<file path="src/rtl/spi_note_decoder_pkg.sv">
// Shared constants, state encoding and voice-range helper for the SPI note command decoder.
package spi_note_decoder_pkg;

  localparam int NUM_VOICES_DEFAULT = 256;
  localparam int NOTE_ON_LEN        = 7;
  localparam int NOTE_OFF_LEN       = 2;
  localparam int TUNE_BYTES         = 4;

  localparam logic [7:0] OP_NOTE_ON  = 8'h90;
  localparam logic [7:0] OP_NOTE_OFF = 8'h80;

  typedef enum logic [2:0] {
    ST_IDLE  = 3'd0,
    ST_VOICE = 3'd1,
    ST_VEL   = 3'd2,
    ST_TUNE  = 3'd3,
    ST_ISSUE = 3'd4,
    ST_DRAIN = 3'd5,
    ST_ERR   = 3'd6
  } state_t;

  function automatic logic voice_ok(input logic [7:0] voice, input int num_voices);
    return (int'(voice) < num_voices);
  endfunction

endpackage

</file>
<file path="src/rtl/spi_note_decoder_if.sv">
// Byte-receiver inputs and voice_controller command outputs of the note decoder.
interface spi_note_decoder_if;

  logic [7:0]  i_rx_byte;
  logic        i_rx_valid;
  logic        i_cs_n;
  logic [31:0] o_SPI_tuning_code;
  logic [7:0]  o_SPI_voice_index;
  logic [7:0]  o_SPI_velocity;
  logic        o_SPI_note_status;
  logic        o_SPI_flag_dds;
  logic        o_SPI_flag_adsr;
  logic        o_frame_error;
  logic        o_busy;

  modport master (
    output i_rx_byte, i_rx_valid, i_cs_n,
    input  o_SPI_tuning_code, o_SPI_voice_index, o_SPI_velocity, o_SPI_note_status,
    input  o_SPI_flag_dds, o_SPI_flag_adsr, o_frame_error, o_busy
  );

  modport slave (
    input  i_rx_byte, i_rx_valid, i_cs_n,
    output o_SPI_tuning_code, o_SPI_voice_index, o_SPI_velocity, o_SPI_note_status,
    output o_SPI_flag_dds, o_SPI_flag_adsr, o_frame_error, o_busy
  );

endinterface

</file>
<file path="src/rtl/spi_note_decoder.sv">
// Frames note-on / note-off byte streams into voice_controller commands; outputs change
// only on the clock that accepts a frame's final byte.
module spi_note_decoder
  import spi_note_decoder_pkg::*;
#(
  parameter int NUM_VOICES = NUM_VOICES_DEFAULT
) (
  input  logic             i_clk,
  input  logic             i_reset,
  spi_note_decoder_if.slave bus
);

  localparam logic [1:0] TUNE_LAST = 2'(TUNE_BYTES - 1);

  state_t      state_r;
  logic        is_on_r;
  logic [1:0]  cnt_r;
  logic [7:0]  voice_sh_r;
  logic [7:0]  vel_sh_r;
  logic [23:0] tune_sh_r;
  logic [31:0] tuning_r;
  logic [7:0]  voice_r;
  logic [7:0]  vel_r;
  logic        status_r;
  logic        dds_r;
  logic        adsr_r;
  logic        err_r;
  logic        busy_r;

  // Frame FSM with shadow capture; results are committed on entry to ST_ISSUE.
  always_ff @(posedge i_clk or negedge i_reset) begin
    if (!i_reset) begin
      state_r    <= ST_IDLE;
      is_on_r    <= 1'b0;
      cnt_r      <= 2'd0;
      voice_sh_r <= 8'd0;
      vel_sh_r   <= 8'd0;
      tune_sh_r  <= 24'd0;
      tuning_r   <= 32'd0;
      voice_r    <= 8'd0;
      vel_r      <= 8'd0;
      status_r   <= 1'b0;
      dds_r      <= 1'b0;
      adsr_r     <= 1'b0;
      err_r      <= 1'b0;
      busy_r     <= 1'b0;
    end else begin
      dds_r  <= 1'b0;
      adsr_r <= 1'b0;
      err_r  <= 1'b0;
      busy_r <= 1'b1;
      // Chip-select release aborts silently; an issue already under way still completes.
      if (bus.i_cs_n && (state_r != ST_ISSUE)) begin
        state_r <= ST_IDLE;
        busy_r  <= 1'b0;
      end else begin
        case (state_r)
          ST_IDLE: begin
            if (bus.i_rx_valid) begin
              if (bus.i_rx_byte == OP_NOTE_ON) begin
                is_on_r <= 1'b1;
                state_r <= ST_VOICE;
              end else if (bus.i_rx_byte == OP_NOTE_OFF) begin
                is_on_r <= 1'b0;
                state_r <= ST_VOICE;
              end else begin
                err_r   <= 1'b1;
                state_r <= ST_ERR;
              end
            end else begin
              busy_r <= 1'b0;
            end
          end
          ST_VOICE: begin
            if (bus.i_rx_valid) begin
              if (!voice_ok(bus.i_rx_byte, NUM_VOICES)) begin
                err_r   <= 1'b1;
                state_r <= ST_ERR;
              end else if (is_on_r) begin
                voice_sh_r <= bus.i_rx_byte;
                state_r    <= ST_VEL;
              end else begin
                voice_r  <= bus.i_rx_byte;
                status_r <= 1'b0;
                adsr_r   <= 1'b1;
                state_r  <= ST_ISSUE;
              end
            end
          end
          ST_VEL: begin
            if (bus.i_rx_valid) begin
              vel_sh_r <= bus.i_rx_byte;
              cnt_r    <= 2'd0;
              state_r  <= ST_TUNE;
            end
          end
          ST_TUNE: begin
            if (bus.i_rx_valid) begin
              if (cnt_r == TUNE_LAST) begin
                tuning_r <= {tune_sh_r, bus.i_rx_byte};
                voice_r  <= voice_sh_r;
                vel_r    <= vel_sh_r;
                status_r <= 1'b1;
                dds_r    <= 1'b1;
                adsr_r   <= 1'b1;
                state_r  <= ST_ISSUE;
              end else begin
                tune_sh_r <= {tune_sh_r[15:0], bus.i_rx_byte};
                cnt_r     <= cnt_r + 2'd1;
              end
            end
          end
          ST_ISSUE: begin
            if (bus.i_cs_n) begin
              state_r <= ST_IDLE;
              busy_r  <= 1'b0;
            end else begin
              state_r <= ST_DRAIN;
            end
          end
          ST_DRAIN, ST_ERR: begin
            state_r <= state_r;
          end
          default: begin
            state_r <= ST_IDLE;
            busy_r  <= 1'b0;
          end
        endcase
      end
    end
  end

  assign bus.o_SPI_tuning_code = tuning_r;
  assign bus.o_SPI_voice_index = voice_r;
  assign bus.o_SPI_velocity    = vel_r;
  assign bus.o_SPI_note_status = status_r;
  assign bus.o_SPI_flag_dds    = dds_r;
  assign bus.o_SPI_flag_adsr   = adsr_r;
  assign bus.o_frame_error     = err_r;
  assign bus.o_busy            = busy_r;

endmodule

</file>
<file path="src/flat_wrapper.sv">
// flat-port wrapper written by rule: the top's interface ports become plain ports
module spi_note_decoder_flat import spi_note_decoder_pkg::*;
#(
  parameter int NUM_VOICES = NUM_VOICES_DEFAULT
)
  (i_clk, i_reset, bus_i_rx_byte, bus_i_rx_valid, bus_i_cs_n, bus_o_SPI_tuning_code, bus_o_SPI_voice_index, bus_o_SPI_velocity, bus_o_SPI_note_status, bus_o_SPI_flag_dds, bus_o_SPI_flag_adsr, bus_o_frame_error, bus_o_busy);
  spi_note_decoder_if bus_i ();
  input  logic i_clk;
  input  logic i_reset;
  input wire logic [$bits(bus_i.i_rx_byte)-1:0] bus_i_rx_byte;
  input wire logic [$bits(bus_i.i_rx_valid)-1:0] bus_i_rx_valid;
  input wire logic [$bits(bus_i.i_cs_n)-1:0] bus_i_cs_n;
  output wire logic [$bits(bus_i.o_SPI_tuning_code)-1:0] bus_o_SPI_tuning_code;
  output wire logic [$bits(bus_i.o_SPI_voice_index)-1:0] bus_o_SPI_voice_index;
  output wire logic [$bits(bus_i.o_SPI_velocity)-1:0] bus_o_SPI_velocity;
  output wire logic [$bits(bus_i.o_SPI_note_status)-1:0] bus_o_SPI_note_status;
  output wire logic [$bits(bus_i.o_SPI_flag_dds)-1:0] bus_o_SPI_flag_dds;
  output wire logic [$bits(bus_i.o_SPI_flag_adsr)-1:0] bus_o_SPI_flag_adsr;
  output wire logic [$bits(bus_i.o_frame_error)-1:0] bus_o_frame_error;
  output wire logic [$bits(bus_i.o_busy)-1:0] bus_o_busy;
  assign bus_i.i_rx_byte = bus_i_rx_byte;
  assign bus_i.i_rx_valid = bus_i_rx_valid;
  assign bus_i.i_cs_n = bus_i_cs_n;
  assign bus_o_SPI_tuning_code = bus_i.o_SPI_tuning_code;
  assign bus_o_SPI_voice_index = bus_i.o_SPI_voice_index;
  assign bus_o_SPI_velocity = bus_i.o_SPI_velocity;
  assign bus_o_SPI_note_status = bus_i.o_SPI_note_status;
  assign bus_o_SPI_flag_dds = bus_i.o_SPI_flag_dds;
  assign bus_o_SPI_flag_adsr = bus_i.o_SPI_flag_adsr;
  assign bus_o_frame_error = bus_i.o_frame_error;
  assign bus_o_busy = bus_i.o_busy;
  spi_note_decoder #(.NUM_VOICES(NUM_VOICES)) u_core (.i_clk(i_clk), .i_reset(i_reset), .bus(bus_i));
endmodule
</file>
<file path="config.mk">
export PLATFORM = asap7
export DESIGN_NAME = spi_note_decoder_flat
export DESIGN_NICKNAME = d
export VERILOG_FILES = /design/src/rtl/spi_note_decoder_pkg.sv /design/src/rtl/spi_note_decoder_if.sv /design/src/rtl/spi_note_decoder.sv /design/src/flat_wrapper.sv
export SDC_FILE = /design/constraint.sdc
export NUM_CORES = 1
export LEC_CHECK = 0
export BUFFER_PORTS_ARGS = -buffer_cell BUFx2_ASAP7_75t_R
export CORE_MARGIN = 2
export CORE_UTILIZATION = 58
export CORNER = WC
export DETAILED_ROUTE_END_ITERATION = 10
export PLACE_DENSITY = 0.79
export SYNTH_ARGS = -nofsm -noshare
export SYNTH_HDL_FRONTEND = slang
export SYNTH_SLANG_ARGS = --single-unit
</file>
<file path="constraint.sdc">
# times in ps, capacitances in fF
create_clock -name i_clk -period 455 [get_ports i_clk]
set_input_delay 136.5 -clock i_clk [delete_from_list [all_inputs] [get_ports i_clk]]
set_output_delay 136.5 -clock i_clk [all_outputs]
set_load 0.5 [all_outputs]
</file>
==> results of run 1 <==
-- flip-flops by register name, indices dropped and copies added (netlist names), 2 cells and up --
name,count
u_core.bus.o_SPI_tuning_code,32
u_core.bus.o_SPI_voice_index,8
u_core.state_r,3
u_core.cnt_r,2
u_core.vel_sh_r,8
u_core.voice_sh_r,8
u_core.tune_sh_r,24
u_core.bus.o_SPI_velocity,8
-- per-stage QoR --
stage | util, % | instance area (um^2) | hold WS, ps | cells
detailed placement | 70.0 | 79.2 | 88.0 | 690
floorplan | - | 72.6 | 84.7 | 550
CTS | 71.6 | 81.1 | 60.3 | 706
global placement | 70.0 | 79.2 | 87.1 | 690
finish | 71.6 | 81.1 | 59.1 | 706
global route | 71.6 | 81.1 | 56.0 | 706
-- layout by cell type, fill, tap and decap left out, types with 7 or more instances in the layout --
cell type    netlist  routed
DFFASRHQNx1       99      99
TIEHIx1            1      99
BUFx2             20      82
INVx1             76      76
OA21x2            67      67
NAND2x1           42      42
AND4x1            26      26
OR3x1             21      21
AOI21x1           20      20
AO21x1            17      17
OR4x1             10      10
BUFx4              0      10
AND2x2             9       9
BUFx6f             3       7
-- critical path: stages, from the launching register on --
cell         delay [ps]
DFFASRHQNx1         122
BUFx3                59
NAND2x1              24
OAI21x1              45
BUFx3                68
AND4x1               56
AO21x1               27
-- path summary, 6_finish.rpt --
check                                     start                               end  slack (ps)  depth (start not counted)
setup / recovery              u_core.state_r[0]               u_core.tune_sh_r[3]          26                          6
hold / removal                          i_reset  u_core.bus.o_SPI_tuning_code[27]          59                          1
setup reg to reg              u_core.state_r[0]               u_core.tune_sh_r[3]          26                          6
hold reg to reg            u_core.tune_sh_r[23]              u_core.tune_sh_r[23]          86                          1
max in group asynchronous               i_reset              u_core.tune_sh_r[23]         259                          2
min in group i_clk             bus_i_rx_byte[1]                u_core.vel_sh_r[1]          83                          2
-- Yosys cell counts, types with 3 or more instances --
library cell	number
AOI21x1	20
BUFx3	6
OA211x2	4
BUFx6f	3
OA31x2	3
DFFASRHQNx1	99
OR3x1	21
OR4x1	10
BUFx2	20
NOR2x1	6
AND2x2	9
OA21x2	67
AND3x1	3
INVx1	76
NAND2x1	42
OR2x2	3
AND4x1	26
AO21x1	17
-- timing repair --
item | CTS | global route
endpoints found under the hold margin | 0 | 0
endpoints found under the setup margin | 0 | 2
gates resized for setup | 0 | 1
-- power groups by stage --
stage / combinational [uW] / sequential, uW / clock (uW)
after floorplan: 151 / 275 / 0
after global placement: 188 / 283 / 0
after detailed placement: 192 / 284 / 0
after CTS: 193 / 279 / 110
after global routing: 204 / 283 / 116
final: 193 / 279 / 108
-- area by class of cell --
class	count	area [um^2]	share of cell area [%]
Clock buffer	11	1.20	1.47
Clock inverter	5	0.627	0.773
Inverter	79	3.51	4.33
Multi-Input combinational cell	240	24.0	29.6
Sequential cell	99	37.5	46.3
Tap cell	78	2.27	2.81
Tie cell	99	4.33	5.34
Timing Repair Buffer	95	7.58	9.35
-- metal layers --
layer | track usage [%] | routed length, um
M5 | 2.68 | 47
M7 | 0 | 0
M2 | 16.6 | 451
M4 | 1.87 | 146
M3 | 14.4 | 659
M6 | 0 | 0
-- logic make-up after synthesis --
family / after synthesis / synth area share [%]
AOI/OAI and AO/OA: 113 / 17.6
buffers and inverters: 112 / 9.80
DFF: 99 / 55.0
other: 1 / 0.0641
and+or+nand+nor: 127 / 17.6
==> run_results.csv, run 1 <==
group,metric,value,unit
sta,min_period,429,ps
power,combPwrFrac,33.2,%
clock_network,cts_setup_buffers,0,
setup_path,endpoint_kind,"flip-flop",
setup_path,crit_path_max_fanout,19,
sta,max_freq,2330,MHz
layout,fin_nets,635,
clock_network,path_clk_slew,44,ps
detailed_routing,drt_first_pass_iters,4,
setup_path,startpoint_type,"flip-flop",
worst_hold_path,hold_class,"in -> async",
logic_synthesis,synth_flop_cell,"DFFASRHQNx1",
logic_synthesis,ys_seq_elements,99,
status,status,"finished clean",
power,p_sw,202,uW
floorplan,ioPinCount,65,
placement,io_buffers,64,
power,leakage,0.758,uW
logic_synthesis,synth.largest_area_cell,"DFFASRHQNx1",
sta,finalMaxSlewViolations,0,
layout,insertedDiodeCount,0,
global_routing,grt_usage,7.26,%
power,clockPowerShare,18.7,%
clock_network,cts_tree,"done",
logic_synthesis,synth_area,68.3,um^2
floorplan,die_x,14.8,um
sta,finalCritPeriodShare,94.2,%
detailed_routing,wl_per_cell,1.85,um
logic_synthesis,yosysUniqueCellTypes,30,
sta,finalWorstSetupSlack,26.3,ps
setup_path,arrival,498,ps
logic_synthesis,synth.yosys.seq_area_share,55.0,%
floorplan,die-area,220,um^2
placement,dp_slack,3.47,ps
logic_synthesis,ys_async_sr_fraction,100,%
floorplan,core-area,113,um^2
layout,area_growth,18.7,%
clock_network,clock-sinks,99,
power,p_sw_share,34.8,%
global_routing,grt_max_degree,43,
sta,hold_viol,0,
logic_synthesis,yosys_warnings,1,
clock_network,htree_num_levels,3,
layout,drive_gt1_share,32.0,%
clock_network,ctsRootBufferMaster,"BUFx4",
sta,setup_viol,0,
global_routing,overflow,0,
power,p_total,580,uW
detailed_routing,num_vias,4608,
power,irDropWorstVdd,4190,uV
power,powerDensity,7160,nW/um^2
sta,fin_skew,7.83,ps
floorplan,initial_core_util,60.3,%
detailed_routing,wirelength,1310,um
floorplan,rows,39,
detailed_routing,drtIter0Drc,136,
detailed_routing,ant_nets,0,
sta,rsz0062_at_grt,"false",
global_routing,grt_pass1_wl,2120,um
clock_network,clock_latency,97,ps
setup_path,required,525,ps
global_routing,grt_pass1_vias,4204,
power,power_frac_seq,48.1,%
clock_network,clockBufferDepth,2,
sta,setup-tns-final,0,ps
logic_synthesis,synth_top_area_share,55.0,%
placement,place.gp.congestion,0.560,
power,intPower,378,uW
logic_synthesis,ys_top_cells_by_area,"DFFASRHQNx1, OA21x2, NAND2x1",
logic_synthesis,syn-mean-instance-area,0.151,um^2
placement,dp_hpwl,975,um
sta,relSlewSlack,50.1,%
floorplan,die_h,14.8,um
clock_network,cts_buffers,9,
layout,nFillCells,590,
sta,worst_pin_slew,160,ps
detailed_routing,drc,0,
setup_path,crit_type,"reg -> reg",
clock_network,ctsHoldBuffers,0,
logic_synthesis,synth_cells,452,
detailed_routing,vias_per_cell,6.53,
run,maxCapViolCount,0,
Power figures use the tool's default switching activity.
==> inputs of run 2 (changes only) <==
Clock period 455 ps to 430 ps, I/O delays scaled along.
==> run 2 against run 1 <==
  * Global-route usage barely moved
  * Sequential power rose by 5%
  * Critical path type unchanged
  * Flip-flop and latch count did not move
  * Hold slack got worse by 11 ps
  * Clock-buffer cell count rose by 2
  * Largest power group unchanged
  * Utilization rose by 0.71 points
  * Largest cell class unchanged
==> run_results.csv, run 2 (synthesized netlist as in run 1, its figures left out) <==
group,metric,value,unit
status,status,"finished clean",
setup_path,crit_path_max_fanout,25,
sta,finalMaxSlewViolations,0,
floorplan,core-area,113,um^2
detailed_routing,vias_per_cell,6.64,
sta,hold_viol,0,
sta,worst_pin_slew,134,ps
floorplan,rows,39,
detailed_routing,drtIter0Drc,160,
power,leakage,0.783,uW
setup_path,arrival,487,ps
detailed_routing,wl_per_cell,1.87,um
clock_network,cts_tree,"done",
floorplan,ioPinCount,65,
clock_network,clockBufferDepth,2,
placement,dp.cells,699,
setup_path,reg2reg_depth,6,
setup_path,r2r_setup_slack,10,ps
clock_network,ctsRootBufferMaster,"BUFx4",
clock_network,cts_setup_buffers,0,
setup_path,worstReg2RegStart,"u_core.state_r[1]",
setup_path,crit_type,"reg -> reg",
detailed_routing,num_vias,4742,
placement,place.gp.congestion,0.578,
detailed_routing,drc,0,
clock_network,htree_num_levels,3,
layout,drive_gt1_share,33.0,%
placement,io_buffers,64,
layout,insertedDiodeCount,0,
sta,setup_viol,0,
setup_path,endpoint_kind,"flip-flop",
global_routing,grtUsagem3,14.4,%
floorplan,die_h,14.8,um
global_routing,grt_max_degree,37,
global_routing,grt.busiest_layer,"M2",
global_routing,overflow,0,
global_routing,grt_pass1_vias,4261,
sta,finalWorstSetupSlack,9.90,ps
sta,max_freq,2380,MHz
sta,rsz0062_at_grt,"false",
setup_path,cp-startpoint,"u_core.state_r[1]",
power,irDropWorstVdd,4160,uV
layout,fin_nets,644,
global_routing,grt_pass1_wl,2160,um
sta,min_period,420,ps
sta,fin_skew,6.18,ps
placement,dp_slack,-13.9,ps
setup_path,required,497,ps
sta,finalCritPeriodShare,97.7,%
layout,largest_register_ffs,32,
floorplan,die-area,220,um^2
global_routing,use_m2,17.1,%
setup_path,startpoint_type,"flip-flop",
layout,layoutNonFillerInstCount,714,
power,powerDensity,7680,nW/um^2
clock_network,cts_buffers,9,
layout,finish.utilization,72.3,%
worst_hold_path,hold_class,"in -> async",
detailed_routing,ant_nets,0,
detailed_routing,drt_first_pass_iters,4,
global_routing,m4_usage,1.96,%
detailed_routing,wirelength,1340,um
run,maxCapViolCount,0,
clock_network,clock-sinks,99,
setup_path,worstReg2RegEnd,"u_core.tune_sh_r[3]",
floorplan,initial_core_util,60.3,%
clock_network,clock_latency,94,ps
sta,relSlewSlack,58.2,%
layout,mostFrequentLayoutCells,"DFFASRHQNx1, TIEHIx1, BUFx2",
setup_path,critPathCapture,"u_core.tune_sh_r[3]",
placement,dp_hpwl,994,um
global_routing,grt_usage,7.27,%
layout,area_growth,19.9,%
clock_network,path_clk_slew,42,ps
floorplan,die_x,14.8,um
==> run 2: cell count changes in the layout (fill, tap and decap cells not counted), sizes merged <==
cell and delta:
BUF +11, INV -2, CKINVDC -1
==> run 2: cell type report <==
cell class | count | area (um^2)
inverters | 79 | 3.54
clock buffers | 13 | 1.71
flip-flops and latches | 99 | 37.5
multi-input cells | 240 | 24.0
clock inverters | 2 | 0.175
tie cells | 99 | 4.33
fillers | 582 | 31.3
repair buffers | 104 | 8.30
well taps | 78 | 2.27
==> run 2: stage by stage <==
| stage | area [um^2] | hold slack, ps | setup TNS [ps] | power [uW] |
|---|---|---|---|---|
| 3_5_place_dp | 80.0 | 88.1 | -325 | 504 |
| 2_1_floorplan | 72.6 | 84.7 | 0 | 451 |
| 6_report | 81.9 | 48.5 | 0 | 629 |
| 5_1_grt | 81.9 | 46.4 | 0 | 650 |
| 4_1_cts | 81.8 | 51.2 | 0 | 628 |
| 3_3_place_gp | 80.0 | 87.5 | -174 | 500 |
==> run 2: power by group <==
group	internal (uW)	total (uW)	switching, uW
logic	104	208	103
registers	252	293	40.8
clock network	60.4	128	67.2
total	417	629	211
==> run 2: worst min path at each step <==
| stage | startpoint | end | slack (ps) | depth (start not counted) |
|---|---|---|---|---|
| 2_1_floorplan | u_core.tune_sh_r[16] | u_core.tune_sh_r[16] | 85 | 1 |
| 3_3_place_gp | u_core.tune_sh_r[22] | u_core.tune_sh_r[22] | 88 | 1 |
| 3_5_place_dp | u_core.tune_sh_r[20] | u_core.tune_sh_r[20] | 88 | 1 |
| 4_1_cts | i_reset | u_core.voice_sh_r[2] | 51 | 1 |
| 5_1_grt | i_reset | u_core.voice_sh_r[2] | 46 | 1 |
| 6_report | i_reset | u_core.voice_sh_r[2] | 48 | 1 |
==> run 2: what timing repair did <==
item,4_1_cts,5_1_grt
hold buffers,0,0
resized for setup,0,1
endpoints found under the setup margin,0,7
==> run 2: routing by layer <==
metal	share of wire, %	routed length, um	vias to the layer above
M1	-	-	1736
M2	35	472	2604
M3	50	674	351
M4	11	147	51
M5	3.0	40	0
M6	0	0	0
M7	0	0	-
==> run 2: critical path: stages, from the launching register on <==
cell and delay, ps:
DFFASRHQNx1 117, BUFx2 56, NAND2x1 22, OAI21x1 44
BUFx4f 67, AND4x1 58, AO21x1 28
